==> config.mk <==
export PLATFORM = ihp-sg13g2
export DESIGN_NAME = cmd_frame_uart_tx_flat
export DESIGN_NICKNAME = d
export VERILOG_FILES = /design/src/rtl/cmd_frame_uart_tx_if.sv /design/src/rtl/cmd_frame_uart_tx.sv /design/src/flat_wrapper.sv
export SDC_FILE = /design/constraint.sdc
export NUM_CORES = 1
export LEC_CHECK = 0
export BUFFER_PORTS_ARGS = -buffer_cell sg13g2_buf_4
export CAP_MARGIN = 20
export CORE_MARGIN = 30
export CORE_UTILIZATION = 56
export DETAILED_ROUTE_END_ITERATION = 6
export PLACE_DENSITY = 0.8
export REMOVE_ABC_BUFFERS = 1
export SKIP_LAST_GASP = 1
export SYNTH_ARGS = -nofsm -noshare
export SYNTH_HDL_FRONTEND = slang
export SYNTH_SLANG_ARGS = --single-unit
==> constraint.sdc <==
create_clock -name sys_clk -period 1.9 [get_ports sys_clk]
set_clock_uncertainty 0.15 [all_clocks]
set_input_delay 0.095 -clock sys_clk [delete_from_list [all_inputs] [get_ports sys_clk]]
set_output_delay 0.095 -clock sys_clk [all_outputs]
set_load 0.005 [all_outputs]
==> src/rtl/cmd_frame_uart_tx_if.sv <==
// Frame-to-UART handshake bundle: frame request from the command generator,
// serial line and progress status back from the transmitter.
interface cmd_frame_uart_tx_if #(
    parameter int BYTE_NUM = 15
);
    localparam int IDX_W = (BYTE_NUM > 1) ? $clog2(BYTE_NUM) : 1;

    logic                    send_en;
    logic [8*BYTE_NUM-1:0]   instr;
    logic                    uart_txd;
    logic                    busy;
    logic                    trans_done;
    logic [IDX_W-1:0]        byte_idx;

    modport master (
        output send_en,
        output instr,
        input  uart_txd,
        input  busy,
        input  trans_done,
        input  byte_idx
    );

    modport slave (
        input  send_en,
        input  instr,
        output uart_txd,
        output busy,
        output trans_done,
        output byte_idx
    );
endinterface

==> src/rtl/cmd_frame_uart_tx.sv <==
// Serialises a packed multi-byte command frame (byte 0 first) as 8N1 UART.
// Define UART_PARITY_EN to insert an even-parity bit after each data byte.
module cmd_frame_uart_tx #(
    parameter int CLK_FREQ = 50000000,
    parameter int BAUD     = 115200,
    parameter int BYTE_NUM = 15
) (
    input  logic               sys_clk,
    input  logic               sys_rst_n,
    cmd_frame_uart_tx_if.slave bus
);
    localparam int BAUD_DIV = CLK_FREQ / BAUD;
    localparam int BW       = (BAUD_DIV > 1) ? $clog2(BAUD_DIV) : 1;
    localparam int IDX_W    = (BYTE_NUM > 1) ? $clog2(BYTE_NUM) : 1;
    localparam logic [BW-1:0]    BAUD_LAST = BW'(BAUD_DIV - 1);
    localparam logic [IDX_W-1:0] IDX_LAST  = IDX_W'(BYTE_NUM - 1);

`ifdef UART_PARITY_EN
    typedef enum logic [2:0] {IDLE, START, DATA, PARITY, STOP} state_t;
`else
    typedef enum logic [1:0] {IDLE, START, DATA, STOP} state_t;
`endif

    state_t                r_state;
    logic [BW-1:0]         r_baud_cnt;
    logic [2:0]            r_bit_cnt;
    logic [IDX_W-1:0]      r_byte_idx;
    logic                  r_txd;
    logic                  r_trans_done;
    logic [8*BYTE_NUM-1:0] r_frame;

    state_t                w_state_nxt;
    logic [BW-1:0]         w_baud_nxt;
    logic [2:0]            w_bit_nxt;
    logic [IDX_W-1:0]      w_idx_nxt;
    logic                  w_txd_nxt;
    logic                  w_done_nxt;
    logic                  w_load;
    logic                  w_shift;
    logic                  w_wrap;
    logic [7:0]            w_cur_byte;

    assign w_wrap     = (r_baud_cnt == BAUD_LAST);
    // The frame register shifts down one byte per completed byte, so the
    // byte on the line is always the low byte.
    assign w_cur_byte = r_frame[7:0];

    always_comb begin
        w_state_nxt = r_state;
        w_baud_nxt  = r_baud_cnt;
        w_bit_nxt   = r_bit_cnt;
        w_idx_nxt   = r_byte_idx;
        w_done_nxt  = 1'b0;
        w_load      = 1'b0;
        w_shift     = 1'b0;

        if (r_state == IDLE) begin
            w_baud_nxt = '0;
            w_bit_nxt  = '0;
            w_idx_nxt  = '0;
            if (bus.send_en) begin
                w_state_nxt = START;
                w_load      = 1'b1;
            end
        end else begin
            w_baud_nxt = w_wrap ? '0 : r_baud_cnt + 1'b1;
            if (w_wrap) begin
                case (r_state)
                    START: begin
                        w_state_nxt = DATA;
                        w_bit_nxt   = '0;
                    end
                    DATA: begin
                        if (r_bit_cnt == 3'd7) begin
`ifdef UART_PARITY_EN
                            w_state_nxt = PARITY;
`else
                            w_state_nxt = STOP;
`endif
                        end else begin
                            w_bit_nxt = r_bit_cnt + 3'd1;
                        end
                    end
`ifdef UART_PARITY_EN
                    PARITY: w_state_nxt = STOP;
`endif
                    STOP: begin
                        if (r_byte_idx == IDX_LAST) begin
                            w_state_nxt = IDLE;
                            w_idx_nxt   = '0;
                            w_done_nxt  = 1'b1;
                        end else begin
                            w_state_nxt = START;
                            w_idx_nxt   = r_byte_idx + 1'b1;
                            w_shift     = 1'b1;
                        end
                    end
                    default: w_state_nxt = IDLE;
                endcase
            end
        end

        // Line level is registered from the next state to keep uart_txd glitch-free.
        w_txd_nxt = 1'b1;
        case (w_state_nxt)
            START:   w_txd_nxt = 1'b0;
            DATA:    w_txd_nxt = w_cur_byte[w_bit_nxt];
`ifdef UART_PARITY_EN
            PARITY:  w_txd_nxt = ^w_cur_byte;
`endif
            default: w_txd_nxt = 1'b1;
        endcase
    end

    always_ff @(posedge sys_clk) begin
        if (!sys_rst_n) begin
            r_state <= IDLE;
        end else begin
            r_state <= w_state_nxt;
        end
    end

    always_ff @(posedge sys_clk) begin
        if (!sys_rst_n) begin
            r_baud_cnt   <= '0;
            r_bit_cnt    <= '0;
            r_byte_idx   <= '0;
            r_txd        <= 1'b1;
            r_trans_done <= 1'b0;
        end else begin
            r_baud_cnt   <= w_baud_nxt;
            r_bit_cnt    <= w_bit_nxt;
            r_byte_idx   <= w_idx_nxt;
            r_txd        <= w_txd_nxt;
            r_trans_done <= w_done_nxt;
        end
    end

    always_ff @(posedge sys_clk) begin
        if (w_load) begin
            r_frame <= bus.instr;
        end else if (w_shift) begin
            r_frame <= r_frame >> 8;
        end
    end

    assign bus.uart_txd   = r_txd;
    assign bus.busy       = (r_state != IDLE);
    assign bus.trans_done = r_trans_done;
    assign bus.byte_idx   = r_byte_idx;
endmodule

==> src/flat_wrapper.sv <==
// flat-port wrapper written by rule: the top's interface ports become plain ports
module cmd_frame_uart_tx_flat 
#(
    parameter int CLK_FREQ = 50000000,
    parameter int BAUD     = 115200,
    parameter int BYTE_NUM = 15
)
  (sys_clk, sys_rst_n, bus_send_en, bus_instr, bus_uart_txd, bus_busy, bus_trans_done, bus_byte_idx);
  cmd_frame_uart_tx_if #(.BYTE_NUM(BYTE_NUM)) bus_i ();
  input  logic sys_clk;
  input  logic sys_rst_n;
  input wire logic [$bits(bus_i.send_en)-1:0] bus_send_en;
  input wire logic [$bits(bus_i.instr)-1:0] bus_instr;
  output wire logic [$bits(bus_i.uart_txd)-1:0] bus_uart_txd;
  output wire logic [$bits(bus_i.busy)-1:0] bus_busy;
  output wire logic [$bits(bus_i.trans_done)-1:0] bus_trans_done;
  output wire logic [$bits(bus_i.byte_idx)-1:0] bus_byte_idx;
  assign bus_i.send_en = bus_send_en;
  assign bus_i.instr = bus_instr;
  assign bus_uart_txd = bus_i.uart_txd;
  assign bus_busy = bus_i.busy;
  assign bus_trans_done = bus_i.trans_done;
  assign bus_byte_idx = bus_i.byte_idx;
  cmd_frame_uart_tx #(.CLK_FREQ(CLK_FREQ), .BAUD(BAUD), .BYTE_NUM(BYTE_NUM)) u_core (.sys_clk(sys_clk), .sys_rst_n(sys_rst_n), .bus(bus_i));
endmodule
; ---- Word-level counts from Yosys, hierarchy flattened
; Index checks and enable logic that the tools add are counted.
[totals]
out_inout_bits = 7
regBits = 140
in_bits = 123
elab_cells = 52
[classes]
eq_ne = 8
n_addsub = 3
order_cmp = 1
bitwise = 3
muxes = 23
n_reduce_logical = 7
[op_table]
columns = operator, n
row1 = two-way mux 120 bit, 2
row2 = adder 9 x 1 -> 9 bit (second input constant), 1
row3 = == test 9 bit (second input constant), 1
row4 = two-way mux 1 bit, 9
row5 = two-way mux 3 bit, 3
row6 = two-way mux 2 bit, 4
row7 = == test 2 bit (second input constant), 3
row8 = one-hot mux 2 bit (3 select lines), 1
row9 = one-hot mux 3 bit (2 select lines), 1
row10 = adder 4 x 1 -> 4 bit (second input constant), 1
row11 = == test 2 x 1 -> 1 bit (second input constant), 2
row12 = == test 4 bit (second input constant), 1
row13 = less-than comparator 3 x 4 -> 1 bit (second input constant), 1
row14 = two-way mux 4 bit, 1
row15 = nonzero test 2 bit, 2
row16 = OR reduction 4 bit, 1
row17 = adder 3 x 1 -> 3 bit (second input constant), 1
row18 = binary-select mux 1 bit (select 3 bit), 1
row19 = == test 3 bit (second input constant), 1
row20 = inverter 1 bit, 3
row21 = OR reduction 3 bit, 1
row22 = logical NOT 2 bit, 1
row23 = one-hot mux 1 bit (2 select lines), 1
row24 = AND reduction 2 bit, 1
row25 = OR reduction 2 bit, 1

; ---- Longest topological paths before layout
; Gate-level depths: netlist of the first run.
[logic_depth]
ltp_word = 8
ltp_mapped = 11
mapped_depth_nobuf = 7

; ---- Worst setup path after synthesis of the first run
; No wires, ideal clock.
[synth_timing]
kind = reg2reg
startpoint = register u_core.r_baud_cnt[4]
endpoint = register u_core.r_txd (netlist: u_core.bus.uart_txd)
setup_ns = 0.116
period_less_slack_ns = 1.648
path_slack_ns = 0.252
arrival_ns = 1.382
n_path_buf = 1
path_stages_with_launch = 9
t_required_ns = 1.634
path_cell_list = dfrbpq_1 > nand3b_1 > nor4_2 > nor2_1 > a22oi_1 > buf_4 > mux2_2 > a221oi_1 > or4_1
[synth_via]
elab_chain_cells = 6
elab_cells_between_ends = 10
classes_between = eq/ne (3) / mux (7)
[synth_rtl]
columns = item, line
row1 = start: declaration, cmd_frame_uart_tx.sv:25  ; logic [BW-1:0] r_baud_cnt;
row2 = start signal: assignment, cmd_frame_uart_tx.sv:131  ; r_baud_cnt <= w_baud_nxt;
row3 = == test 9 bit *, cmd_frame_uart_tx.sv:43  ; assign w_wrap = (r_baud_cnt == BAUD_LAST);
row4 = two-way mux 3 bit, cmd_frame_uart_tx.sv:67  ; if (w_wrap) begin
row5 = two-way mux 3 bit, cmd_frame_uart_tx.sv:57  ; if (r_state == IDLE) begin
row6 = binary-select mux 1 bit (select 3 bit), cmd_frame_uart_tx.sv:107  ; DATA: w_txd_nxt = w_cur_byte[w_bit_nxt];
row7 = two-way mux 1 bit (not written as such), cmd_frame_uart_tx.sv:107
row8 = one-hot mux 1 bit (2 select lines) *, cmd_frame_uart_tx.sv:105  ; case (w_state_nxt)
row9 = end signal: assignment, cmd_frame_uart_tx.sv:134  ; r_txd <= w_txd_nxt;
row10 = end: declaration, cmd_frame_uart_tx.sv:28  ; logic r_txd;
; Every way passes the cells marked *; elsewhere a longest branch is shown, timed or not. The select of a mux whose other input is x is not followed.
; A chain may end at the register's enable or synchronous reset.

; ---- Worst setup path in the final report of the first run
[layout_timing]
startpoint = register u_core.r_baud_cnt[4]
endpoint = register u_core.r_frame[111]
[layout_via]
elab_chain_cells = 4
[layout_rtl]
columns = item, line
row1 = == test 9 bit, cmd_frame_uart_tx.sv:43
row2 = two-way mux 1 bit, cmd_frame_uart_tx.sv:67
row3 = two-way mux 1 bit, cmd_frame_uart_tx.sv:57
row4 = nonzero test 2 bit (no source line), -
row5 = end signal: assignment, cmd_frame_uart_tx.sv:141  ; r_frame <= bus.instr;
row6 = end signal: assignment, cmd_frame_uart_tx.sv:143  ; r_frame <= r_frame >> 8;
row7 = end: declaration, cmd_frame_uart_tx.sv:30  ; logic [8*BYTE_NUM-1:0] r_frame;
; No other way between the ends.

==> results of run 1 <==
## layout make-up
type	count	area (um^2)	area share [%]
tie	140	1016	5.246
inverter	21	114.3	0.5902
sequential	140	6858	35.41
clock buffer	49	1504	7.767
clock inverter	12	65.32	0.3373
timing repair buffer	359	4746	24.51
multi-input combinational	569	5062	26.14
## sequential cells by signal, summed over array words and instances (netlist names)
name	flops
u_core.r_frame	120
u_core.r_baud_cnt	9
u_core.bus.byte_idx	4
u_core.r_bit_cnt	3
u_core.r_state	2
u_core.bus.trans_done	1
u_core.bus.uart_txd	1
## metrics by stage
| step | area (um^2) | cells |
|---|---|---|
| finish | 19370 | 1290 |
| global route | 19370 | 1290 |
| CTS | 19290 | 1283 |
| detailed placement | 15730 | 1100 |
| global placement | 15730 | 1100 |
| floorplan | 13050 | 870 |
## metal layers
| layer | share of wire, % | vias up | global-route usage (%) |
|---|---|---|---|
| Metal1 | - | 3613 | - |
| Metal2 | 55 | 3420 | 29.22 |
| Metal3 | 36 | 438 | 13.25 |
| Metal4 | 8.8 | 6 | 0.7037 |
| Metal5 | 0.049 | - | 0 |
## cells by family after synthesis
family,Yosys count,share of synthesized area (%)
mux,3,0.4580
compound gates,257,18.59
flops,140,54.10
simple gates,300,19.81
other cells,1,0.05725
buf+inv,81,5.954
xor+xnor,9,1.030
## worst min-delay path, cell delays in order
cell and delay (ps):
sg13g2_dlygate4sd3_1 370, sg13g2_buf_4 90, sg13g2_and2_1 60
## report_power, final
group	switching [mW]	internal (mW)
Clock	1.11	2.51
Combinational	0.338	0.414
Sequential	0.123	4.29
## Yosys cell counts (all sizes together), types with 2 or more instances
cell type    n
a21oi      236
dfrbpq     140
nor2       136
and2       115
buf         60
inv         21
o21ai       15
nand2       12
nand3       12
nand2b       5
nor3         5
xnor2        5
xor2         4
a21o         3
and3         3
mux2         3
nand3b       3
nand4        3
a22oi        2
nor4         2
or2          2
## what timing repair did
action | 4_1_cts | 5_1_grt
resized for setup | 0 | 3
hold buffers | 122 | 0
setup endpoints to repair | 0 | 84
setup buffers | 0 | 7
endpoints found under the hold margin | 132 | 0
## worst paths after layout
check                       startpoint  cells after the start                  end
setup / recovery  u_core.r_baud_cnt[4]                     10  u_core.r_frame[111]
hold reg to reg    u_core.r_frame[114]                      2  u_core.r_frame[114]
hold / removal               sys_rst_n                      3  u_core.r_bit_cnt[2]
setup reg to reg  u_core.r_baud_cnt[4]                     10  u_core.r_frame[111]
==> results.py, run 1 <==
metrics = {
    "outcome": {
        "run_status": "finished, violations left",
        "failing_checks": "max-fanout violations",
    },
    "logic_synthesis": {
        "synthCells": 791,
        "synth.lib_cells_used.distinct": 33,
        "synthTopCellsByArea": "sg13g2_dfrbpq_1 54%, sg13g2_a21oi_1 17%, sg13g2_and2_1 8.2%",
        "synth_top_cell_by_area": "sg13g2_dfrbpq_1",
        "yosys_register_bits": 140,
        "synth.avg_cell_area_um2": 16.03,
        "syn_warnings": 1,
        "dominantRegCellSynth": "sg13g2_dfrbpq_1",
        "yosysTopAreaCellShare_pct": 54.10,
        "ys_seq_area_share_pct": 54.10,
        "syn-cell-area_um2": 12680,
    },
    "critical_path": {
        "ff2ff_setup_slack_ps": 100,
        "worstPathCellList": "nand3b_1 -> nor4_2 -> nand2_2 -> a21oi_2 -> buf_8 -> buf_2 -> buf_1 -> and2_1 -> a21oi_1 -> a21oi_1",
        "critPathBufInv": 3,
        "critical_path_required_ps": 1990,
        "cpMaxStageDelayCell": "sg13g2_dfrbpq_1",
        "arrival_ps": 1900,
        "critical_path.max_stage_delay_ps": 220,
        "worstSetupStartpointType": "flop",
        "timing.critical_path.mode_cell": "sg13g2_a21oi_1",
        "critPathMaxFanout": 8,
        "worst-setup-path-type": "flop to flop",
        "cpLargestDelayFamily": "simple AND/OR/NAND/NOR gates",
        "end_kind": "flop",
    },
    "layout": {
        "most_common_cell_after_layout_fill_and_taps_aside": "sg13g2_a21oi_1",
        "final_cell_utilization_of_the_core_pct": 87.72,
        "insertedDiodeCount": 0,
        "fillerInstances": 606,
        "final_layout_size_suffix_gt1_share_pct": 15.74,
        "area_delta_synth_final_pct": 52.77,
        "top_library_cells_by_usage_in_the_layout_fill_and_taps_aside": "235 x sg13g2_a21oi_1, 140 x sg13g2_dfrbpq_1, 140 x sg13g2_tiehi, 136 x sg13g2_nor2_1, 133 x sg13g2_buf_4",
        "layout.nets": 1403,
    },
    "pwr": {
        "post-layout-total-power_mw": 8.792,
        "leakage_power_figure_nw": 386.7,
        "ir_drop_mv": 5.370,
        "power.density_nw_per_um2": 454.0,
    },
    "die": {
        "initial_utilization_pct": 57.42,
        "fp.dieW_um": 210.5,
        "row_count": 39,
        "io_pins": 130,
        "design.core.area_um2": 22080,
        "die_area_um2": 44290,
        "tap_cells": 0,
        "die_y_um": 210.5,
    },
    "route": {
        "wirelength_metal2_um": 19020,
        "antenna_left": 0,
        "metal4RoutedLength_um": 3056,
        "initialDrtViolationCount": 618,
        "vias": 7477,
        "wl_per_cell_um": 26.94,
        "detailedRoute.firstPassIterationCount": 5,
        "finalWirelength_um": 34750,
        "drcViolationCount": 0,
        "metal3_wirelength_um": 12660,
        "drt-vias-per-instance": 5.796,
    },
    "clock_tree": {
        "insertion_delay_ps": 370,
        "clock_path_buffers": 3,
        "cts_root_buf": "sg13g2_buf_8",
        "tritoncts_num_sinks": 140,
        "cts-buffers-inserted": 49,
        "tritoncts_clock_tree": "built",
        "ctsHtreeMaxLevel": 5,
        "cts.reportedPaths.clkPinSlew_ps": 30,
    },
    "sta": {
        "drv_fanout": 1,
        "max_freq_mhz": 554.1,
        "finalCritPeriodShare_pct": 94.98,
        "finalHoldViolCount": 0,
        "final.hold.worst_slack_ps": 138.0,
        "period_needed_ps": 1805,
        "number_of_pins_with_negative_max_slew_slack_in_the_final_report": 0,
        "worst_slew_margin_rel_pct": 88.57,
        "max_slew.worst_pin.slew_ps": 286.6,
        "final.setup.tns_ps": 0,
        "timing.final.setup_violations": 0,
        "post-route-worst-setup-slack_ps": 95.40,
    },
    "placed_design": {
        "place_congestion": 0.5402,
        "post-place-ws_ps": 58.77,
        "place.port_buffers": 129,
        "hpwl_um": 20100,
    },
    "global_route": {
        "grt_max_degree": 17,
        "grt_pass1_vias": 7291,
        "gr-usage-all-layers_pct": 10.33,
        "grt_remaining_overflow": 0,
        "antenna_found_initial": 0,
        "grt_first_pass_wirelength_um": 52650,
    },
    "min_path": {
        "worst_hold_path_type": "input port to flop",
    },
    "flow_run": {
        "max_capacitance_violation_count": 0,
    },
}
(Power assumes the default switching activity.)
==> inputs of run 2 (changes only) <==
--- a/config.mk
+++ b/config.mk
@@ -5,7 +5,7 @@
 export SDC_FILE = /design/constraint.sdc
 export NUM_CORES = 1
 export LEC_CHECK = 0
-export BUFFER_PORTS_ARGS = -buffer_cell sg13g2_buf_4
+export BUFFER_PORTS_ARGS = -buffer_cell sg13g2_buf_2
 export CAP_MARGIN = 20
 export CORE_MARGIN = 30
 export CORE_UTILIZATION = 56
==> results.py, run 2 (synthesis gave the netlist of run 1 again) <==
metrics = {
    "outcome": {
        "run_status": "finished, violations left",
        "failing_checks": "max-fanout violations",
    },
    "die": {
        "fp.dieW_um": 210.5,
        "tap_cells": 0,
        "row_count": 39,
        "initial_utilization_pct": 57.42,
        "design.core.area_um2": 22080,
        "io_pins": 130,
        "die_area_um2": 44290,
        "die_y_um": 210.5,
    },
    "layout": {
        "final_layout_size_suffix_gt1_share_pct": 15.47,
        "largest_register_ff_count": 120,
        "top_library_cells_by_usage_in_the_layout_fill_and_taps_aside": "235 x sg13g2_a21oi_1, 140 x sg13g2_dfrbpq_1, 140 x sg13g2_tiehi, 139 x sg13g2_buf_2, 136 x sg13g2_nor2_1",
        "fillerInstances": 765,
        "finalInstanceArea_um2": 18620,
        "most_flops_register": "u_core.r_frame",
        "layout.nets": 1399,
        "instances_no_fill": 1286,
        "insertedDiodeCount": 0,
        "area_delta_synth_final_pct": 46.90,
        "most_common_cell_after_layout_fill_and_taps_aside": "sg13g2_a21oi_1",
    },
    "critical_path": {
        "critPathMaxFanout": 8,
        "arrival_ps": 1850,
        "critical_path_required_ps": 1990,
        "worstSetupStartpointType": "flop",
        "end_kind": "flop",
        "worst-setup-path-type": "flop to flop",
    },
    "sta": {
        "finalHoldViolCount": 0,
        "drv_fanout": 1,
        "period_needed_ps": 1761,
        "worst_slew_margin_rel_pct": 87.04,
        "post-route-worst-setup-slack_ps": 138.8,
        "final.setup.tns_ps": 0,
        "max_slew.worst_pin.slew_ps": 324.9,
        "finalCritPeriodShare_pct": 92.70,
        "max_freq_mhz": 567.8,
        "timing.final.setup_violations": 0,
        "number_of_pins_with_negative_max_slew_slack_in_the_final_report": 0,
    },
    "clock_tree": {
        "tritoncts_num_sinks": 140,
        "post_cts.resized_instances": 0,
        "cts-buffers-inserted": 49,
        "ctsHtreeMaxLevel": 5,
        "tritoncts_clock_tree": "built",
        "cts_root_buf": "sg13g2_buf_8",
        "insertion_delay_ps": 360,
        "cts.reportedPaths.clkPinSlew_ps": 30,
        "clock_path_buffers": 3,
    },
    "route": {
        "detailedRoute.firstPassIterationCount": 5,
        "metal3_wirelength_um": 12320,
        "antenna_left": 0,
        "drcViolationCount": 0,
        "initialDrtViolationCount": 509,
        "drt-vias-per-instance": 5.565,
        "finalWirelength_um": 32530,
        "wirelength_metal2_um": 18550,
        "wl_per_cell_um": 25.29,
        "metal4RoutedLength_um": 1652,
        "vias": 7157,
    },
    "global_route": {
        "grt_first_pass_wirelength_um": 49880,
        "grt_remaining_overflow": 0,
        "gr-usage-all-layers_pct": 9.653,
        "grt_pass1_vias": 7109,
        "grt_max_degree": 17,
        "antenna_found_initial": 0,
    },
    "placed_design": {
        "detailed_place.area_um2": 15000,
        "post-place-ws_ps": 81.56,
        "dpl.cell_count": 1098,
        "place.port_buffers": 129,
        "hpwl_um": 20000,
        "place_congestion": 0.5430,
    },
    "pwr": {
        "power.density_nw_per_um2": 466.4,
        "ir_drop_mv": 5.613,
        "post-layout-total-power_mw": 8.685,
        "leakage_power_figure_nw": 391.4,
    },
    "min_path": {
        "worst_hold_path_type": "input port to flop",
    },
    "flow_run": {
        "max_capacitance_violation_count": 0,
    },
}
[run 2: changes by cell type in the layout (fill, tap and decap cells not counted)]
cell	change
sg13g2_buf_2	+128
sg13g2_buf_8	-1
sg13g2_buf_1	-3
sg13g2_nand2b_1	+1
sg13g2_dlygate4sd3_1	+2
sg13g2_nand2b_2	-1
sg13g2_buf_4	-130
[run 2: final timing paths]
kind,from,end,slack (ps),cells after the start
worst max register to register,u_core.r_baud_cnt[0],u_core.r_frame[101],140,10
worst min-delay path,bus_instr[18],u_core.r_frame[18],120,4
worst min register to register,u_core.r_frame[113],u_core.r_frame[113],140,2
worst max-delay path,u_core.r_baud_cnt[0],u_core.r_frame[101],140,10
[run 2: report_power, final]
group | switching (mW) | internal (mW) | total (mW)
Clock | 1.10 | 2.51 | 3.61
Sequential | 0.118 | 4.29 | 4.41
Combinational | 0.313 | 0.356 | 0.669
[run 2: cell type report]
cell class              count  area (um^2)  share of cell area [%]
tie cells                 140         1016                   5.456
repair buffers            355         4008                   21.52
flip-flops and latches    140         6858                   36.83
clock inverters            12        65.32                  0.3507
clock buffers              49         1504                   8.077
inverters                  21        114.3                  0.6138
multi-input cells         569         5057                   27.15
[run 2: what timing repair did]
item / 4_1_cts / 5_1_grt
setup buffers: 0 / 3
hold endpoints to repair: 132 / 0
endpoints found under the setup margin: 0 / 94
hold buffers: 124 / 0
[run 2: routing by layer]
metal | up-vias | part of all wire [%] | track usage, %
Metal5 | - | 0.018 | 0
Metal4 | 2 | 5.1 | 0.1661
Metal3 | 300 | 38 | 13.22
Metal2 | 3251 | 57 | 26.72
Metal1 | 3604 | - | -
[run 2: worst max-delay path, cell delays in order, from the launching register on]
cell and delay (ps):
sg13g2_dfrbpq_1 230, sg13g2_nand2b_1 140, sg13g2_nor4_2 220, sg13g2_nand2_2 130, sg13g2_a21oi_2 110, sg13g2_buf_2 130, sg13g2_buf_8 90, sg13g2_buf_1 160
sg13g2_and2_1 130, sg13g2_a21oi_1 40, sg13g2_a21oi_1 90
[run 2: metrics by stage]
stage	hold WS (ps)	util (%)
3_3_place_gp	119.0	67.96
5_1_grt	105.1	84.35
3_5_place_dp	121.3	67.96
4_1_cts	97.34	84.24
2_1_floorplan	31.54	-
6_report	122.1	84.35
==> inputs of run 3 (changes only) <==
--- a/config.mk
+++ b/config.mk
@@ -7,6 +7,7 @@
 export LEC_CHECK = 0
 export BUFFER_PORTS_ARGS = -buffer_cell sg13g2_buf_2
 export CAP_MARGIN = 20
+export CORE_ASPECT_RATIO = 1.4
 export CORE_MARGIN = 30
 export CORE_UTILIZATION = 56
 export DETAILED_ROUTE_END_ITERATION = 6
==> results.py, run 3 (synthesis gave the netlist of run 1 again) <==
metrics = {
    "outcome": {
        "run_status": "finished, violations left",
        "failing_checks": "max-fanout violations",
    },
    "die": {
        "io_pins": 130,
        "row_count": 47,
        "fp.dieW_um": 187.2,
        "tap_cells": 0,
        "die_area_um2": 44550,
        "design.core.area_um2": 22510,
        "initial_utilization_pct": 56.31,
        "die_y_um": 238.0,
    },
    "pwr": {
        "sequentialPowerShare_pct": 50.7,
        "power.combinational.fraction_pct": 7.6,
        "power_switching_share_pct": 17.65,
        "clkPwrFrac_pct": 41.7,
        "leakage_power_figure_nw": 422.6,
        "ir_drop_mv": 7.514,
        "internal_power_mw": 7.157,
        "power.density_nw_per_um2": 468.8,
        "power.net_switching_mw": 1.534,
        "post-layout-total-power_mw": 8.691,
    },
    "clock_tree": {
        "cts-buffers-inserted": 49,
        "insertion_delay_ps": 370,
        "cts_root_buf": "sg13g2_buf_8",
        "cts.reportedPaths.clkPinSlew_ps": 30,
        "tritoncts_clock_tree": "built",
        "ctsHtreeMaxLevel": 5,
        "clock_path_buffers": 3,
        "tritoncts_num_sinks": 140,
    },
    "sta": {
        "max_freq_mhz": 562.0,
        "post-route-worst-setup-slack_ps": 120.8,
        "drv_fanout": 1,
        "finalHoldViolCount": 0,
        "period_needed_ps": 1779,
        "timing.final.setup_violations": 0,
        "finalCritPeriodShare_pct": 93.64,
        "worst_slew_margin_rel_pct": 89.84,
        "final.hold.worst_slack_ps": 122.4,
        "number_of_pins_with_negative_max_slew_slack_in_the_final_report": 0,
        "rsz0062_at_grt": "false",
        "max_slew.worst_pin.slew_ps": 254.7,
        "final.setup.tns_ps": 0,
    },
    "route": {
        "wl_per_cell_um": 24.72,
        "detailedRoute.firstPassIterationCount": 4,
        "initialDrtViolationCount": 482,
        "finalWirelength_um": 31640,
        "drcViolationCount": 0,
        "drt-vias-per-instance": 5.501,
        "antenna_left": 0,
        "vias": 7041,
    },
    "global_route": {
        "grt_pass1_vias": 6867,
        "grt_remaining_overflow": 0,
        "grt_max_degree": 17,
        "grt_busiest_layer": "Metal2",
        "groute.layer.metal2.usage_pct": 27.37,
        "gr-usage-all-layers_pct": 9.561,
        "global_route_track_usage_on_metal4_pct": 0.5757,
        "antenna_found_initial": 0,
        "grt_first_pass_wirelength_um": 48470,
        "grtUsagemetal3_pct": 11.83,
    },
    "critical_path": {
        "cpMaxStageDelayCell": "sg13g2_a21o_2",
        "worst-setup-path-type": "flop to flop",
        "ff2ff_setup_slack_ps": 120,
        "timing.critical_path.mode_cell": "sg13g2_a21oi_1",
        "end_kind": "flop",
        "critPathMaxFanout": 8,
        "worstPathCellList": "nand3b_1 -> nor4_2 -> nand2_2 -> a21o_2 -> buf_2 -> buf_1 -> a21oi_1 -> a21oi_1",
        "critical_path_required_ps": 1970,
        "arrival_ps": 1850,
        "critical_path.max_stage_delay_ps": 230,
        "worstSetupStartpointType": "flop",
    },
    "placed_design": {
        "hpwl_um": 19300,
        "detailed_place.area_um2": 14950,
        "place_congestion": 0.5356,
        "post-place-ws_ps": 83.76,
        "dpl.cell_count": 1095,
        "place.port_buffers": 129,
    },
    "layout": {
        "finalInstanceArea_um2": 18540,
        "final_layout_size_suffix_gt1_share_pct": 15.47,
        "insertedDiodeCount": 0,
        "most_flops_register": "u_core.r_frame",
        "area_delta_synth_final_pct": 46.24,
        "most_common_cell_after_layout_fill_and_taps_aside": "sg13g2_a21oi_1",
        "final_cell_utilization_of_the_core_pct": 82.35,
        "largest_register_ff_count": 120,
        "layout.nets": 1393,
        "instances_no_fill": 1280,
        "top_library_cells_by_usage_in_the_layout_fill_and_taps_aside": "235 x sg13g2_a21oi_1, 140 x sg13g2_dfrbpq_1, 140 x sg13g2_tiehi, 139 x sg13g2_buf_2, 136 x sg13g2_nor2_1",
    },
    "min_path": {
        "worst_hold_path_type": "input port to flop",
    },
    "flow_run": {
        "max_capacitance_violation_count": 0,
    },
}
## run 3: power groups by stage
stage / logic [mW] / registers, mW / clock network, mW
detailed placement: 0.459 / 4.42 / 0
global placement: 0.442 / 4.41 / 0
global route: 0.730 / 4.43 / 3.78
CTS: 0.619 / 4.39 / 3.60
finish: 0.664 / 4.40 / 3.62
floorplan: 0.343 / 4.39 / 0
## run 3: repair_timing
item	4_1_cts	5_1_grt
hold buffers	122	0
gates resized for setup	0	6
endpoints found under the setup margin	0	59
endpoints found under the hold margin	132	0
setup buffers	0	2
## run 3: layer usage
metal   wire (um)  vias up
Metal1          -     3607
Metal3      10960      285
Metal5          0        -
Metal4       1866        0
Metal2      18820     3149
## run 3: worst paths after layout
check                       start                  end  cells past startpoint
max reg2reg  u_core.r_baud_cnt[4]   u_core.r_frame[34]                      8
max          u_core.r_baud_cnt[4]   u_core.r_frame[34]                      8
min                 bus_instr[85]   u_core.r_frame[85]                      4
min reg2reg   u_core.r_frame[113]  u_core.r_frame[113]                      2
## run 3: worst max-delay path: cells and delay by family, from the launching register on
family | cells | cell delay [ps]
compound gates | 3 | 500
flops | 1 | 220
buf+inv | 2 | 300
simple gates | 3 | 470
## run 3: cell type report
type,instances,area [um^2]
clock buffers,49,1504
clock inverters,12,65.32
fillers,808,3974
inverters,21,114.3
multi-input cells,569,5059
flip-flops and latches,140,6858
tie cells,140,1016
repair buffers,349,3923
